## config.mk

```make
export PLATFORM = asap7
export DESIGN_NAME = bubble_sort_ctrl
export DESIGN_NICKNAME = d
export VERILOG_FILES = /design/src/rtl/bubble_sort_ctrl.sv
export SDC_FILE = /design/constraint.sdc
export NUM_CORES = 1
export LEC_CHECK = 0
export BUFFER_PORTS_ARGS = -buffer_cell BUFx2_ASAP7_75t_R
export CORE_MARGIN = 1.2
export CORE_UTILIZATION = 63
export CORNER = WC
export DETAILED_ROUTE_END_ITERATION = 8
export GPL_TIMING_DRIVEN = 0
export PLACE_DENSITY = 0.88
export SKIP_LAST_GASP = 1
export SYNTH_ARGS = -nofsm -noshare
export SYNTH_HDL_FRONTEND = slang
export SYNTH_SLANG_ARGS = --single-unit
```

## constraint.sdc

```tcl
# times in ps, capacitances in fF
create_clock -name clk -period 1170 [get_ports clk]
set_input_delay 234 -clock clk [delete_from_list [all_inputs] [get_ports clk]]
set_output_delay 234 -clock clk [all_outputs]
set_load 10 [all_outputs]
```

## src/rtl/bubble_sort_ctrl.sv

```systemverilog
// In-place unsigned ascending bubble sort of words 0..COUNT-1 in an attached synchronous-read memory.
// Define BSORT_EARLY_EXIT_EN to finish as soon as a whole pass performs no swap.
module bubble_sort_ctrl #(
    parameter int W     = 5,
    parameter int COUNT = 32
) (
    input  logic          clk,
    input  logic          reset,
    input  logic          start,
    output logic          busy,
    output logic          done,
    output logic          mem_we,
    output logic [W-1:0]  mem_waddr,
    output logic [31:0]   mem_wdata,
    output logic [W-1:0]  mem_raddr,
    input  logic [31:0]   mem_rdata,
    output logic [15:0]   swap_count
);

    localparam logic [2:0] IDLE = 3'd0;
    localparam logic [2:0] RD0  = 3'd1;
    localparam logic [2:0] RD1  = 3'd2;
    localparam logic [2:0] CMP  = 3'd3;
    localparam logic [2:0] WR0  = 3'd4;
    localparam logic [2:0] WR1  = 3'd5;
    localparam logic [2:0] NEXT = 3'd6;
    localparam logic [2:0] DONE = 3'd7;

    localparam logic [W-1:0] ONE = 1;

    logic [2:0]   state;
    logic [W-1:0] i;
    logic [W-1:0] p;
    logic         swapped;
    logic [31:0]  a;
    logic [31:0]  b;
    logic         pass_end;
    logic         last_pass;

    // Pass p compares pairs (0,1)..(COUNT-2-p, COUNT-1-p).
    assign pass_end  = (int'(i) + 1) >= (COUNT - 1 - int'(p));
    assign last_pass = (int'(p) + 1) == (COUNT - 1);

    always_ff @(posedge clk) begin
        if (reset) begin
            state      <= IDLE;
            i          <= '0;
            p          <= '0;
            swapped    <= 1'b0;
            swap_count <= '0;
            a          <= '0;
            b          <= '0;
        end else begin
            case (state)
                IDLE: begin
                    if (start) begin
                        if (COUNT >= 2) begin
                            i          <= '0;
                            p          <= '0;
                            swapped    <= 1'b0;
                            swap_count <= '0;
                            state      <= RD0;
                        end else begin
                            state <= DONE;
                        end
                    end
                end
                RD0: state <= RD1;
                RD1: begin
                    a     <= mem_rdata;
                    state <= CMP;
                end
                CMP: begin
                    b     <= mem_rdata;
                    state <= (a > mem_rdata) ? WR0 : NEXT;
                end
                WR0: state <= WR1;
                WR1: begin
                    swapped <= 1'b1;
                    if (swap_count != 16'hFFFF) begin
                        swap_count <= swap_count + 16'd1;
                    end
                    state <= NEXT;
                end
                NEXT: begin
                    if (!pass_end) begin
                        i     <= i + ONE;
                        state <= RD0;
                    end else begin
                        p <= p + ONE;
                        if (last_pass) begin
                            state <= DONE;
`ifdef BSORT_EARLY_EXIT_EN
                        end else if (!swapped) begin
                            state <= DONE;
`endif
                        end else begin
                            i       <= '0;
                            swapped <= 1'b0;
                            state   <= RD0;
                        end
                    end
                end
                DONE:    state <= IDLE;
                default: state <= IDLE;
            endcase
        end
    end

    // All outputs decode from registered state, so start never reaches mem_we combinationally.
    always_comb begin
        busy      = (state != IDLE);
        done      = (state == DONE);
        mem_we    = 1'b0;
        mem_waddr = '0;
        mem_wdata = '0;
        mem_raddr = '0;
        case (state)
            RD0: mem_raddr = i;
            RD1: mem_raddr = i + ONE;
            WR0: begin
                mem_we    = 1'b1;
                mem_waddr = i;
                mem_wdata = b;
            end
            WR1: begin
                mem_we    = 1'b1;
                mem_waddr = i + ONE;
                mem_wdata = a;
            end
            default: ;
        endcase
    end

endmodule
```

* Word-level counts from Yosys, hierarchy flattened
Index checks and enable logic that the tools add are counted.
Word-level totals: register bits after elaboration 93, logic and storage cells 53
Cells by class: add/subtract/negate cells 6, magnitude comparators 2, eq/ne operators 13, muxes and demuxes 18, reduce and logical (&&, ||, !) cells 8
Operators by type and width (count):
- 32-bit case mux with 2 select lines | 1
- 5-bit case mux with 2 select lines | 4
- 32-bit greater-than comparator | 1
- 16-bit 2-to-1 mux | 2
- 16-bit case mux with 2 select lines | 1
- 3-bit case mux with 8 select lines | 1
- 5-bit 2-to-1 mux | 4
- 16-bit by 1-bit adder with 16-bit output, second input constant | 1
- 16-bit != test, second input constant | 1
- 5-bit by 1-bit adder with 6-bit output, second input constant | 2
- 3-bit == test, second input constant | 4
- 5-bit by 1-bit adder with 5-bit output, second input constant | 2
- 3-bit 2-to-1 mux | 3
- 3-bit AND reduction | 3
- 7-bit by 6-bit >= comparator with 1-bit output | 1
- 3-bit by 2-bit == test with 1-bit output, second input constant | 2
- 6-bit by 5-bit == test with 1-bit output, second input constant | 1
- 2-bit != test, second input constant | 3
- 5-bit by 5-bit subtractor with 6-bit output, first input constant | 1
- 2-bit nonzero test | 2
- 3-bit by 1-bit == test with 1-bit output, second input constant | 1
- 3-bit logical NOT | 1
- 3-bit != test, second input constant | 1
- 3-bit nonzero test | 1
- other kinds (3) | 3

* Logic depth before layout (Yosys ltp)
Gate-level depths: netlist (run 1).
word-level depth 5, gate-level depth with buffers 11

* Worst setup path before layout (run 1)
OpenSTA, ideal clock, no wires.
path kind reg2out, from reg state[0], to out mem_raddr[2], arrival time 446.2 ps, path slack 489.8 ps, cell stages (with the launch flop) 8, buffers on the path 4, cell sequence DFFHQNx1 -> BUFx2 -> INVx1 -> OR3x1 -> BUFx2 -> BUFx2 -> BUFx2 -> OAI22x1
On the way: cells in the longest elaborated chain, start to end 2, elaborated cells between the ends (all ways) 3, those cells by class 2 x eq/ne; 1 x mux
Ends and longest elaborated chain:
- start: declaration | line 31 | logic [2:0] state;
- start signal: assignment | line 75 | state <= (a > mem_rdata) ? WR0 : NEXT;
- 3-bit by 2-bit == test with 1-bit output / 3-bit by 1-bit == test with 1-bit output (equally long branches) | line 118 | case (state)
- 5-bit case mux with 2 select lines * | line 118
- end: declaration | line 15 | output logic [W-1:0] mem_raddr,
Mark *: on every way between the ends. The rest lies on a longest branch, timed or not.

* Worst setup path in the final report (run 1)
Same ends and word-level chain as after synthesis.

==> impl_metrics.env, run 1 <==
export IMPL_synth_distinct_cells=31
export IMPL_post_cts_setup_buffers=0
export IMPL_finalHoldViolCount=0
export IMPL_dp_hpwl_microns=1420
export IMPL_slew_limit_headroom_pct=56.6
export IMPL_drt_vias_per_instance=7.35
export IMPL_vias=7022
export IMPL_p_switching_uw=55.3
export IMPL_pwr_share_seq_pct=45.0
export IMPL_wl_per_cell_microns=1.97
export IMPL_grtUsageTotal_pct=11.5
export IMPL_grt_pass1_vias=6585
export IMPL_clkSinkCount=93
export IMPL_cts_buffers_inserted=9
export IMPL_start_kind="flop"
export IMPL_hp_class="flop to flop"
export IMPL_synthArstFlopShare_pct=0
export IMPL_fin_nets=899
export IMPL_netlist_top_cells_count="BUFx2, OA211x2, DFFHQNx1"
export IMPL_post_route_period_util_pct=73.4
export IMPL_netlist_top_cells_area="DFFHQNx1, OA211x2, BUFx2"
export IMPL_io_pin_count=96
export IMPL_clockBufferDepth=2
export IMPL_rows=43
export IMPL_drive_gt1_share_pct=55.0
export IMPL_yosysWarningCount=1
export IMPL_synth_top_area_share_pct=30.8
export IMPL_die_w_microns=14.2
export IMPL_cp_buffers_inverters=6
export IMPL_setup_tns_ps=0
export IMPL_grt_pass1_wl_microns=3000
export IMPL_htree_levels=3
export IMPL_power_frac_comb_pct=26.1
export IMPL_syn_area_per_cell_sq_um=0.116
export IMPL_yosysMostFrequentCell="BUFx2"
export IMPL_overflow=0
export IMPL_setup_viol_count_final=0
export IMPL_antenna_left=0
export IMPL_worstMarginPinSlew_ps=139
export IMPL_drcViolationCount=0
export IMPL_crit_top_cell="BUFx2"
export IMPL_antenna_cells=0
export IMPL_die_y_microns=14.2
export IMPL_clock_fmax_mhz=1160
export IMPL_wl_microns=1880
export IMPL_outcome="complete, no violations"
export IMPL_path_clk_slew_ps=43
export IMPL_finalMaxSlewViolations=0
export IMPL_critPathTopFamily="buffers and inverters"
export IMPL_p_int_uw=138
export IMPL_fp_dieArea_sq_um=202
export IMPL_end_kind="primary output"
export IMPL_path_max_fanout=10
export IMPL_cts_tree="built"
export IMPL_path_class="flop to primary output"
export IMPL_gp_congestion=0.565
export IMPL_syn_nets=794
export IMPL_cts_root_buf="BUFx4"
export IMPL_port_buffer_count=94
export IMPL_maxCapViolCount=0
export IMPL_rsz0062_at_grt="no"
export IMPL_hold_buffers=0
export IMPL_post_cts_resized=0
export IMPL_finalCriticalPeriod_ps=859
export IMPL_synth_seq_cells=93
export IMPL_start_util_pct=64.5
export IMPL_crit_path_cell_trace="BUFx2 -> INVx1 -> OR3x1 -> BUFx2 -> BUFx2 -> BUFx2 -> OAI22x1 -> BUFx2"
export IMPL_yosys_area_top_type="DFFHQNx1"
export IMPL_yosys_most_used_dff="DFFHQNx1"
export IMPL_syn_to_final_growth_pct=13.3
export IMPL_critPathSlowestCell="DFFHQNx1"
export IMPL_critical_path_max_stage_delay_ps=80
export IMPL_irDropWorstVdd_v=0.000851
export IMPL_clock_skew_ps=6.49
export IMPL_power_density_nw_per_um2=1950
export IMPL_synth_area_sq_um=88.2
export IMPL_coreArea_sq_um=137
export IMPL_p_leak_uw=1.50
export IMPL_hold_worst_slack_ps=104
export IMPL_synth_cells=759
export IMPL_clkPwrFrac_pct=28.9
export IMPL_drt_pass1_iter_count=4
export IMPL_switching_share_pct=28.5
export IMPL_crit_required_ps=936
export IMPL_drtIter0Drc=210
export IMPL_insertion_delay_ps=98
export IMPL_ys_seq_area_share_pct=30.8
export IMPL_arrival_ps=625
export IMPL_grt_max_degree=16
## metrics by stage
step	instances	setup slack [ps]	power, uW	area [sq um]	util, %
2_1_floorplan	759	490	132	88.2	-
3_3_place_gp	939	431	140	97.5	71.3
3_5_place_dp	939	428	141	97.5	71.3
4_1_cts	955	314	194	99.9	73.1
5_1_grt	955	289	199	99.9	73.1
6_report	955	311	194	99.9	73.1
## kinds of logic (layout without fill, tap and decap cells)
family                   Yosys count  in the layout  synth area share (%)
AND/OR/NAND/NOR                  218            218                  21.9
XOR/XNOR                          22             22                  4.02
AO/OA/AOI/OAI                    203            203                  26.5
flip-flops                        93             93                  30.8
adder cells (fa/ha/maj)            7              7                  1.04
buffers and inverters            216            326                  15.7
## layout by cell type, fill, tap and decap left out, types with 2 or more instances in the layout
cell and count:
BUFx2 238, OA211x2 108, DFFHQNx1 93, NAND2x1 80, INVx1 68, OR2x2 45, OR3x1 34, AO21x1 30
AND2x2 19, AND3x1 18, XNOR2x2 16, OAI21x1 14, AOI21x1 14, OR4x1 12, OA21x2 12, BUFx4 9
OAI22x1 8, NOR2x1 8, OA22x2 7, MAJx2 7, XOR2x2 5, BUFx3 3, AO221x1 3, AO22x1 2
AO32x1 2, BUFx4f 2, BUFx24 2
## sequential cells by signal, summed over array words and instances (netlist names)
register,count
p,5
b,32
swap_count,16
a,32
i,5
state,3
## worst register-to-register path, delay by kind of cell (launching register included)
kind                   cells  stage delay (ps)
buffers and inverters      1               48
flip-flops                 1              111
AO/OA/AOI/OAI              3              106
AND/OR/NAND/NOR            5              335
## power groups by stage
stage	Combinational, uW	Clock (uW)	Sequential (uW)
after floorplan	41.9	0	90.0
after global placement	49.5	0	90.5
after detailed placement	50.1	0	90.7
after CTS	50.4	56.1	87.4
after global routing	52.8	58.3	87.8
final	50.8	56.2	87.4
## cell type report
type / count / area (sq um)
clock buffer: 14 / 2.23
multi-input combinational: 450 / 47.2
buffer: 148 / 10.9
clock inverter: 2 / 0.175
sequential: 93 / 27.1
timing repair buffer: 94 / 6.85
tap: 86 / 2.51
fill: 737 / 36.8
inverter: 68 / 2.97
## final timing paths
kind                                            startpoint  slack [ps]  depth (start not counted)                    endpoint
worst max-delay path                 state[0]$_SDFFE_PP0P_         311                          8                mem_raddr[2]
worst min-delay path            swap_count[2]$_SDFFE_PP0P_         104                          2  swap_count[2]$_SDFFE_PP0P_
worst max register to register  swap_count[0]$_SDFFE_PP0P_         548                          9  swap_count[8]$_SDFFE_PP0P_
worst min register to register  swap_count[2]$_SDFFE_PP0P_         104                          2  swap_count[2]$_SDFFE_PP0P_
## layer usage
layer  global-route usage [%]  wire [microns]
M7                          0               0
M6                          0               0
M5                       3.95              75
M4                       2.86             220
M3                       24.0             935
M2                       24.8             649
(Power assumes the default switching activity.)
==> run 2: changes to the inputs <==
--- a/config.mk
+++ b/config.mk
@@ -7,11 +7,11 @@
 export LEC_CHECK = 0
 export BUFFER_PORTS_ARGS = -buffer_cell BUFx2_ASAP7_75t_R
 export CORE_MARGIN = 1.2
-export CORE_UTILIZATION = 63
+export CORE_UTILIZATION = 53
 export CORNER = WC
 export DETAILED_ROUTE_END_ITERATION = 8
 export GPL_TIMING_DRIVEN = 0
-export PLACE_DENSITY = 0.88
+export PLACE_DENSITY = 0.79
 export SKIP_LAST_GASP = 1
 export SYNTH_ARGS = -nofsm -noshare
 export SYNTH_HDL_FRONTEND = slang
==> constraint.sdc (replaced) <==
# times in ps, capacitances in fF
create_clock -name clk -period 778 [get_ports clk]
set_input_delay 155.6 -clock clk [delete_from_list [all_inputs] [get_ports clk]]
set_output_delay 155.6 -clock clk [all_outputs]
set_load 10 [all_outputs]
==> impl_metrics.env, run 2 (synthesized netlist as in run 1, its figures left out) <==
export IMPL_outcome="complete, no violations"
export IMPL_clkSinkCount=93
export IMPL_vias=6716
export IMPL_path_max_fanout=10
export IMPL_arrival_ps=597
export IMPL_total_power_uw=304
export IMPL_wl_per_cell_microns=1.90
export IMPL_path_class="flop to primary output"
export IMPL_maxCapViolCount=0
export IMPL_reg_top3="a (32), b (32), swap_count (16)"
export IMPL_htree_levels=3
export IMPL_dp_hpwl_microns=1370
export IMPL_drtIter0Drc=159
export IMPL_p_int_uw=218
export IMPL_worstMarginPinSlew_ps=98.4
export IMPL_rsz0062_at_grt="no"
export IMPL_drive_gt1_share_pct=55.1
export IMPL_setup_tns_ps=0
export IMPL_gp_congestion=0.572
export IMPL_cts_root_buf="BUFx4"
export IMPL_power_frac_comb_pct=24.7
export IMPL_antenna_left=0
export IMPL_drt_pass1_iter_count=4
export IMPL_p_leak_uw=1.51
export IMPL_post_cts_setup_buffers=0
export IMPL_cts_buffers_inserted=9
export IMPL_antenna_cells=0
export IMPL_die_w_microns=15.3
export IMPL_drcViolationCount=0
export IMPL_fin_nets=899
export IMPL_overflow=0
export IMPL_clock_skew_ps=8.09
export IMPL_slew_limit_headroom_pct=69.2
export IMPL_start_util_pct=54.0
export IMPL_layout_cells_non_filler=963
export IMPL_port_buffer_count=94
export IMPL_place_inst=947
export IMPL_fp_dieArea_sq_um=234
export IMPL_io_pin_count=96
export IMPL_pwr_share_seq_pct=43.2
export IMPL_finalCriticalPeriod_ps=753
export IMPL_grt_max_degree=17
export IMPL_rows=47
export IMPL_irDropWorstVdd_v=0.00114
export IMPL_grt_pass1_wl_microns=2880
export IMPL_final_cell_mix="BUFx2, OA211x2, DFFHQNx1, NAND2x1, INVx1"
export IMPL_clockBufferDepth=2
export IMPL_pre_cts_ws_ps=113
export IMPL_insertion_delay_ps=99
export IMPL_finalMaxSlewViolations=0
export IMPL_power_density_nw_per_um2=3020
export IMPL_cts_tree="built"
export IMPL_final_common_cell="BUFx2"
export IMPL_p_switching_uw=84.4
export IMPL_fin_ws_ps=24.9
export IMPL_setup_viol_count_final=0
export IMPL_path_clk_slew_ps=47
export IMPL_coreArea_sq_um=163
export IMPL_finalHoldViolCount=0
export IMPL_die_y_microns=15.3
export IMPL_wl_microns=1830
export IMPL_grtUsageTotal_pct=9.60
export IMPL_end_kind="primary output"
export IMPL_crit_required_ps=622
export IMPL_switching_share_pct=27.8
export IMPL_clkPwrFrac_pct=32.1
export IMPL_grt_pass1_vias=6209
export IMPL_clock_fmax_mhz=1330
export IMPL_syn_to_final_growth_pct=14.2
export IMPL_post_route_period_util_pct=96.8
export IMPL_drt_vias_per_instance=6.97
export IMPL_start_kind="flop"
export IMPL_hp_class="primary input to flop"
[run 2: changes by cell type in the layout (fill, tap and decap cells not counted)]
cell,change
INVx1,-1
BUFx24,+1
INVx3,-1
BUFx10,+1
INVx2,+1
INVx6,+2
BUFx4f,-2
INVx5,-1
[run 2: path summary, 6_finish.rpt]
path / start / end / slack, ps / cells after the start
setup reg to reg: swap_count[0]$_SDFFE_PP0P_ / swap_count[9]$_SDFFE_PP0P_ / 155 / 9
hold reg to reg: swap_count[11]$_SDFFE_PP0P_ / swap_count[11]$_SDFFE_PP0P_ / 104 / 2
setup / recovery: state[0]$_SDFFE_PP0P_ / mem_raddr[3] / 25 / 8
hold / removal: reset / swap_count[2]$_SDFFE_PP0P_ / 84 / 2
[run 2: what timing repair did]
action	4_1_cts	5_1_grt
gates resized for setup	1	0
hold buffers	0	0
endpoints found under the setup margin	2	0
[run 2: critical path, stage by stage, from the launching register on]
cell and delay (ps):
DFFHQNx1 80, BUFx2 52, INVx2 45, OR3x1 52, BUFx2 50, BUFx2 62, BUFx2 61, OAI22x1 27
BUFx2 64
[run 2: routing by layer]
layer	wire [microns]	part of all wire (%)	global-route usage, %
M7	0	0	0
M6	0	0	0
M2	715	39	22.2
M4	187	10	2.42
M3	859	47	18.9
M5	66	3.6	3.23
[run 2: area by class of cell]
type	instances	area, sq um
inverters	68	2.99
repair buffers	94	6.85
clock buffers	14	2.64
flip-flops and latches	93	27.1
clock inverters	2	0.233
multi-input cells	450	47.2
fillers	924	62.5
well taps	94	2.74
plain buffers	148	10.9
[run 2: power groups by stage]
stage               sequential, uW  combinational (uW)  clock [uW]
global placement               136                74.2           0
finish                         131                75.2        97.5
floorplan                      135                62.5           0
global route                   132                78.7         102
CTS                            131                75.0        98.4
detailed placement             136                74.6           0
[run 2: metrics by stage]
stage	hold slack [ps]	cell area [sq um]	util (%)
2_1_floorplan	100	88.2	-
3_3_place_gp	103	97.7	59.9
3_5_place_dp	105	97.7	59.9
4_1_cts	81.3	101	61.7
5_1_grt	77.6	101	61.7
6_report	84.5	101	61.7
==> run 3: changes to the inputs <==
--- a/config.mk
+++ b/config.mk
@@ -5,6 +5,7 @@
 export SDC_FILE = /design/constraint.sdc
 export NUM_CORES = 1
 export LEC_CHECK = 0
+export ABC_AREA = 1
 export BUFFER_PORTS_ARGS = -buffer_cell BUFx2_ASAP7_75t_R
 export CORE_MARGIN = 1.2
 export CORE_UTILIZATION = 53
==> impl_metrics.env, run 3 <==
export IMPL_final_common_cell="BUFx2"
export IMPL_wl_m3_microns=844
export IMPL_hold_buffers=0
export IMPL_fin_util_pct=61.4
export IMPL_synth_area_sq_um=89.7
export IMPL_netlist_top_cells_area="DFFHQNx1, BUFx2, OA21x2"
export IMPL_p_leak_uw=1.45
export IMPL_worstReg2RegEnd="i[0]$_SDFFE_PP0P_"
export IMPL_overflow=0
export IMPL_synth_xor_area_share_pct=2.88
export IMPL_end_kind="primary output"
export IMPL_worstMarginPinSlew_ps=126
export IMPL_die_w_microns=15.4
export IMPL_drtIter0Drc=148
export IMPL_clock_skew_ps=7.17
export IMPL_yosysMostFrequentCell="INVx1"
export IMPL_post_cts_setup_buffers=0
export IMPL_drcViolationCount=0
export IMPL_post_route_period_util_pct=89.1
export IMPL_yosys_most_used_dff="DFFHQNx1"
export IMPL_regArea_sq_um=27.1
export IMPL_start_util_pct=54.5
export IMPL_cts_buffers_inserted=9
export IMPL_start_kind="flop"
export IMPL_vias=6815
export IMPL_clockBufferDepth=2
export IMPL_dp_hpwl_microns=1380
export IMPL_synth_top_area_share_pct=30.2
export IMPL_worstHoldPathCells=1
export IMPL_grtUsagem2_pct=22.4
export IMPL_cts_root_buf="BUFx4"
export IMPL_reg_top3="a (32), b (32), swap_count (16)"
export IMPL_syn_nets=805
export IMPL_finalHoldViolCount=0
export IMPL_yosys_area_share_simple_pct=20.8
export IMPL_drt_vias_per_instance=7.00
export IMPL_yosysWarningCount=1
export IMPL_port_buffer_count=94
export IMPL_rr_worst_depth=7
export IMPL_rrSetupSlack_ps=267
export IMPL_io_pin_count=96
export IMPL_synth_cells=770
export IMPL_clkSinkCount=93
export IMPL_outcome="complete, no violations"
export IMPL_hold_worst_slack_ps=84.5
export IMPL_wl_microns=1850
export IMPL_rsz0062_at_grt="no"
export IMPL_setup_viol_count_final=0
export IMPL_htree_levels=3
export IMPL_insertion_delay_ps=97
export IMPL_cts_tree="built"
export IMPL_wirelength_m2_microns=778
export IMPL_grtUsageTotal_pct=9.30
export IMPL_syn_to_final_growth_pct=12.5
export IMPL_arrival_ps=538
export IMPL_wl_per_cell_microns=1.90
export IMPL_holdCritStartpoint="swap_count[15]$_SDFFE_PP0P_"
export IMPL_fp_dieArea_sq_um=237
export IMPL_netlist_top_cells_count="INVx1, BUFx2, DFFHQNx1"
export IMPL_irDropWorstVdd_v=0.00108
export IMPL_post_cts_resized=0
export IMPL_busiest_layer="M2"
export IMPL_wl_m4_microns=165
export IMPL_grt_pass1_wl_microns=2920
export IMPL_synth_compound_area_share_pct=28.1
export IMPL_drive_gt1_share_pct=46.8
export IMPL_power_density_nw_per_um2=2680
export IMPL_finalCriticalPeriod_ps=693
export IMPL_worst_hold_path_endpoint="swap_count[15]$_SDFFE_PP0P_"
export IMPL_synth_comb_area_leader="compound AO/OA/AOI/OAI gates"
export IMPL_final_cell_mix="BUFx2, INVx1, DFFHQNx1, OA21x2, NAND2x1"
export IMPL_grt_max_degree=15
export IMPL_antenna_left=0
export IMPL_m3_usage_pct=17.7
export IMPL_fin_nets=910
export IMPL_multi_input_comb_area_sq_um=47.7
export IMPL_drt_pass1_iter_count=4
export IMPL_path_max_fanout=10
export IMPL_rows=47
export IMPL_synth_adder_area_share_pct=1.32
export IMPL_path_class="flop to primary output"
export IMPL_hp_class="flop to flop"
export IMPL_slew_limit_headroom_pct=60.6
export IMPL_ys_seq_area_share_pct=30.2
export IMPL_setup_tns_ps=0
export IMPL_synthArstFlopShare_pct=0
export IMPL_coreArea_sq_um=164
export IMPL_syn_area_per_cell_sq_um=0.117
export IMPL_crit_start="state[1]$_SDFFE_PP0P_"
export IMPL_clock_fmax_mhz=1440
export IMPL_m4_usage_pct=2.27
export IMPL_finalMaxSlewViolations=0
export IMPL_path_clk_slew_ps=42
export IMPL_synth_seq_cells=93
export IMPL_maxCapViolCount=0
export IMPL_worstReg2RegStart="state[1]$_SDFFE_PP0P_"
export IMPL_yosys_area_top_type="DFFHQNx1"
export IMPL_grt_pass1_vias=6055
export IMPL_gp_congestion=0.566
export IMPL_die_y_microns=15.4
export IMPL_fillers=977
export IMPL_synth_distinct_cells=40
export IMPL_antenna_cells=0
export IMPL_crit_required_ps=622
[run 3: changes by cell type after synthesis, moves of 34 or more]
cell	change
OA211x2	-72
OA21x2	+62
INVx1	+49
OR2x2	-44
AO32x1	+38
BUFx2	-34
[run 3: worst max-delay path by stage]
stage               endpoint  slack, ps
3_5_place_dp   mem_wdata[30]        204
5_1_grt        mem_wdata[29]         69
6_report       mem_wdata[29]         85
3_3_place_gp   mem_wdata[30]        204
2_1_floorplan   mem_raddr[0]        263
4_1_cts        mem_wdata[30]         90
[run 3: routing by layer]
metal,share of wire (%),vias up
M7,0,-
M2,42,3656
M3,46,396
M5,3.1,0
M6,0,0
M1,-,2707
M4,8.9,56
[run 3: per-stage QoR]
step                      worst slack [ps]  total power, uW  area (sq um)  cells
after floorplan                        263              198          89.7    770
after global placement                 204              210          99.3    958
after detailed placement               204              211          99.3    958
after CTS                             90.3              271           101    973
after global routing                  68.9              278           101    973
final                                 84.9              270           101    973
[run 3: worst max-delay path: stages (launching register included)]
cell and delay (ps):
DFFHQNx1 114, INVx1 59, NOR2x1 55, BUFx2 65, AO32x1 61, BUFx2 32
BUFx2 53
[run 3: cells by family (layout without fill, tap and decap cells)]
family | after synthesis | count (layout)
xor gates and xnor gates | 16 | 16
AOI/OAI and AO/OA | 225 | 225
and+or+nand+nor | 184 | 184
DFF | 93 | 93
adders and majority gates | 9 | 9
buffers and inverters | 243 | 352
[run 3: area by class of cell]
| cell class | count | share of cell area [%] |
|---|---|---|
| sequential | 93 | 26.9 |
| multi-input combinational | 434 | 47.2 |
| clock inverter | 3 | 0.217 |
| buffer | 116 | 8.93 |
| tap | 94 | 2.72 |
| clock buffer | 12 | 1.39 |
| timing repair buffer | 94 | 6.79 |
| inverter | 127 | 5.87 |
[run 3: report_power, final]
group	total, uW	internal, uW	switching, uW
Sequential	130	125	4.79
Combinational	76.7	33.1	42.3
Clock	64.0	27.0	37.0
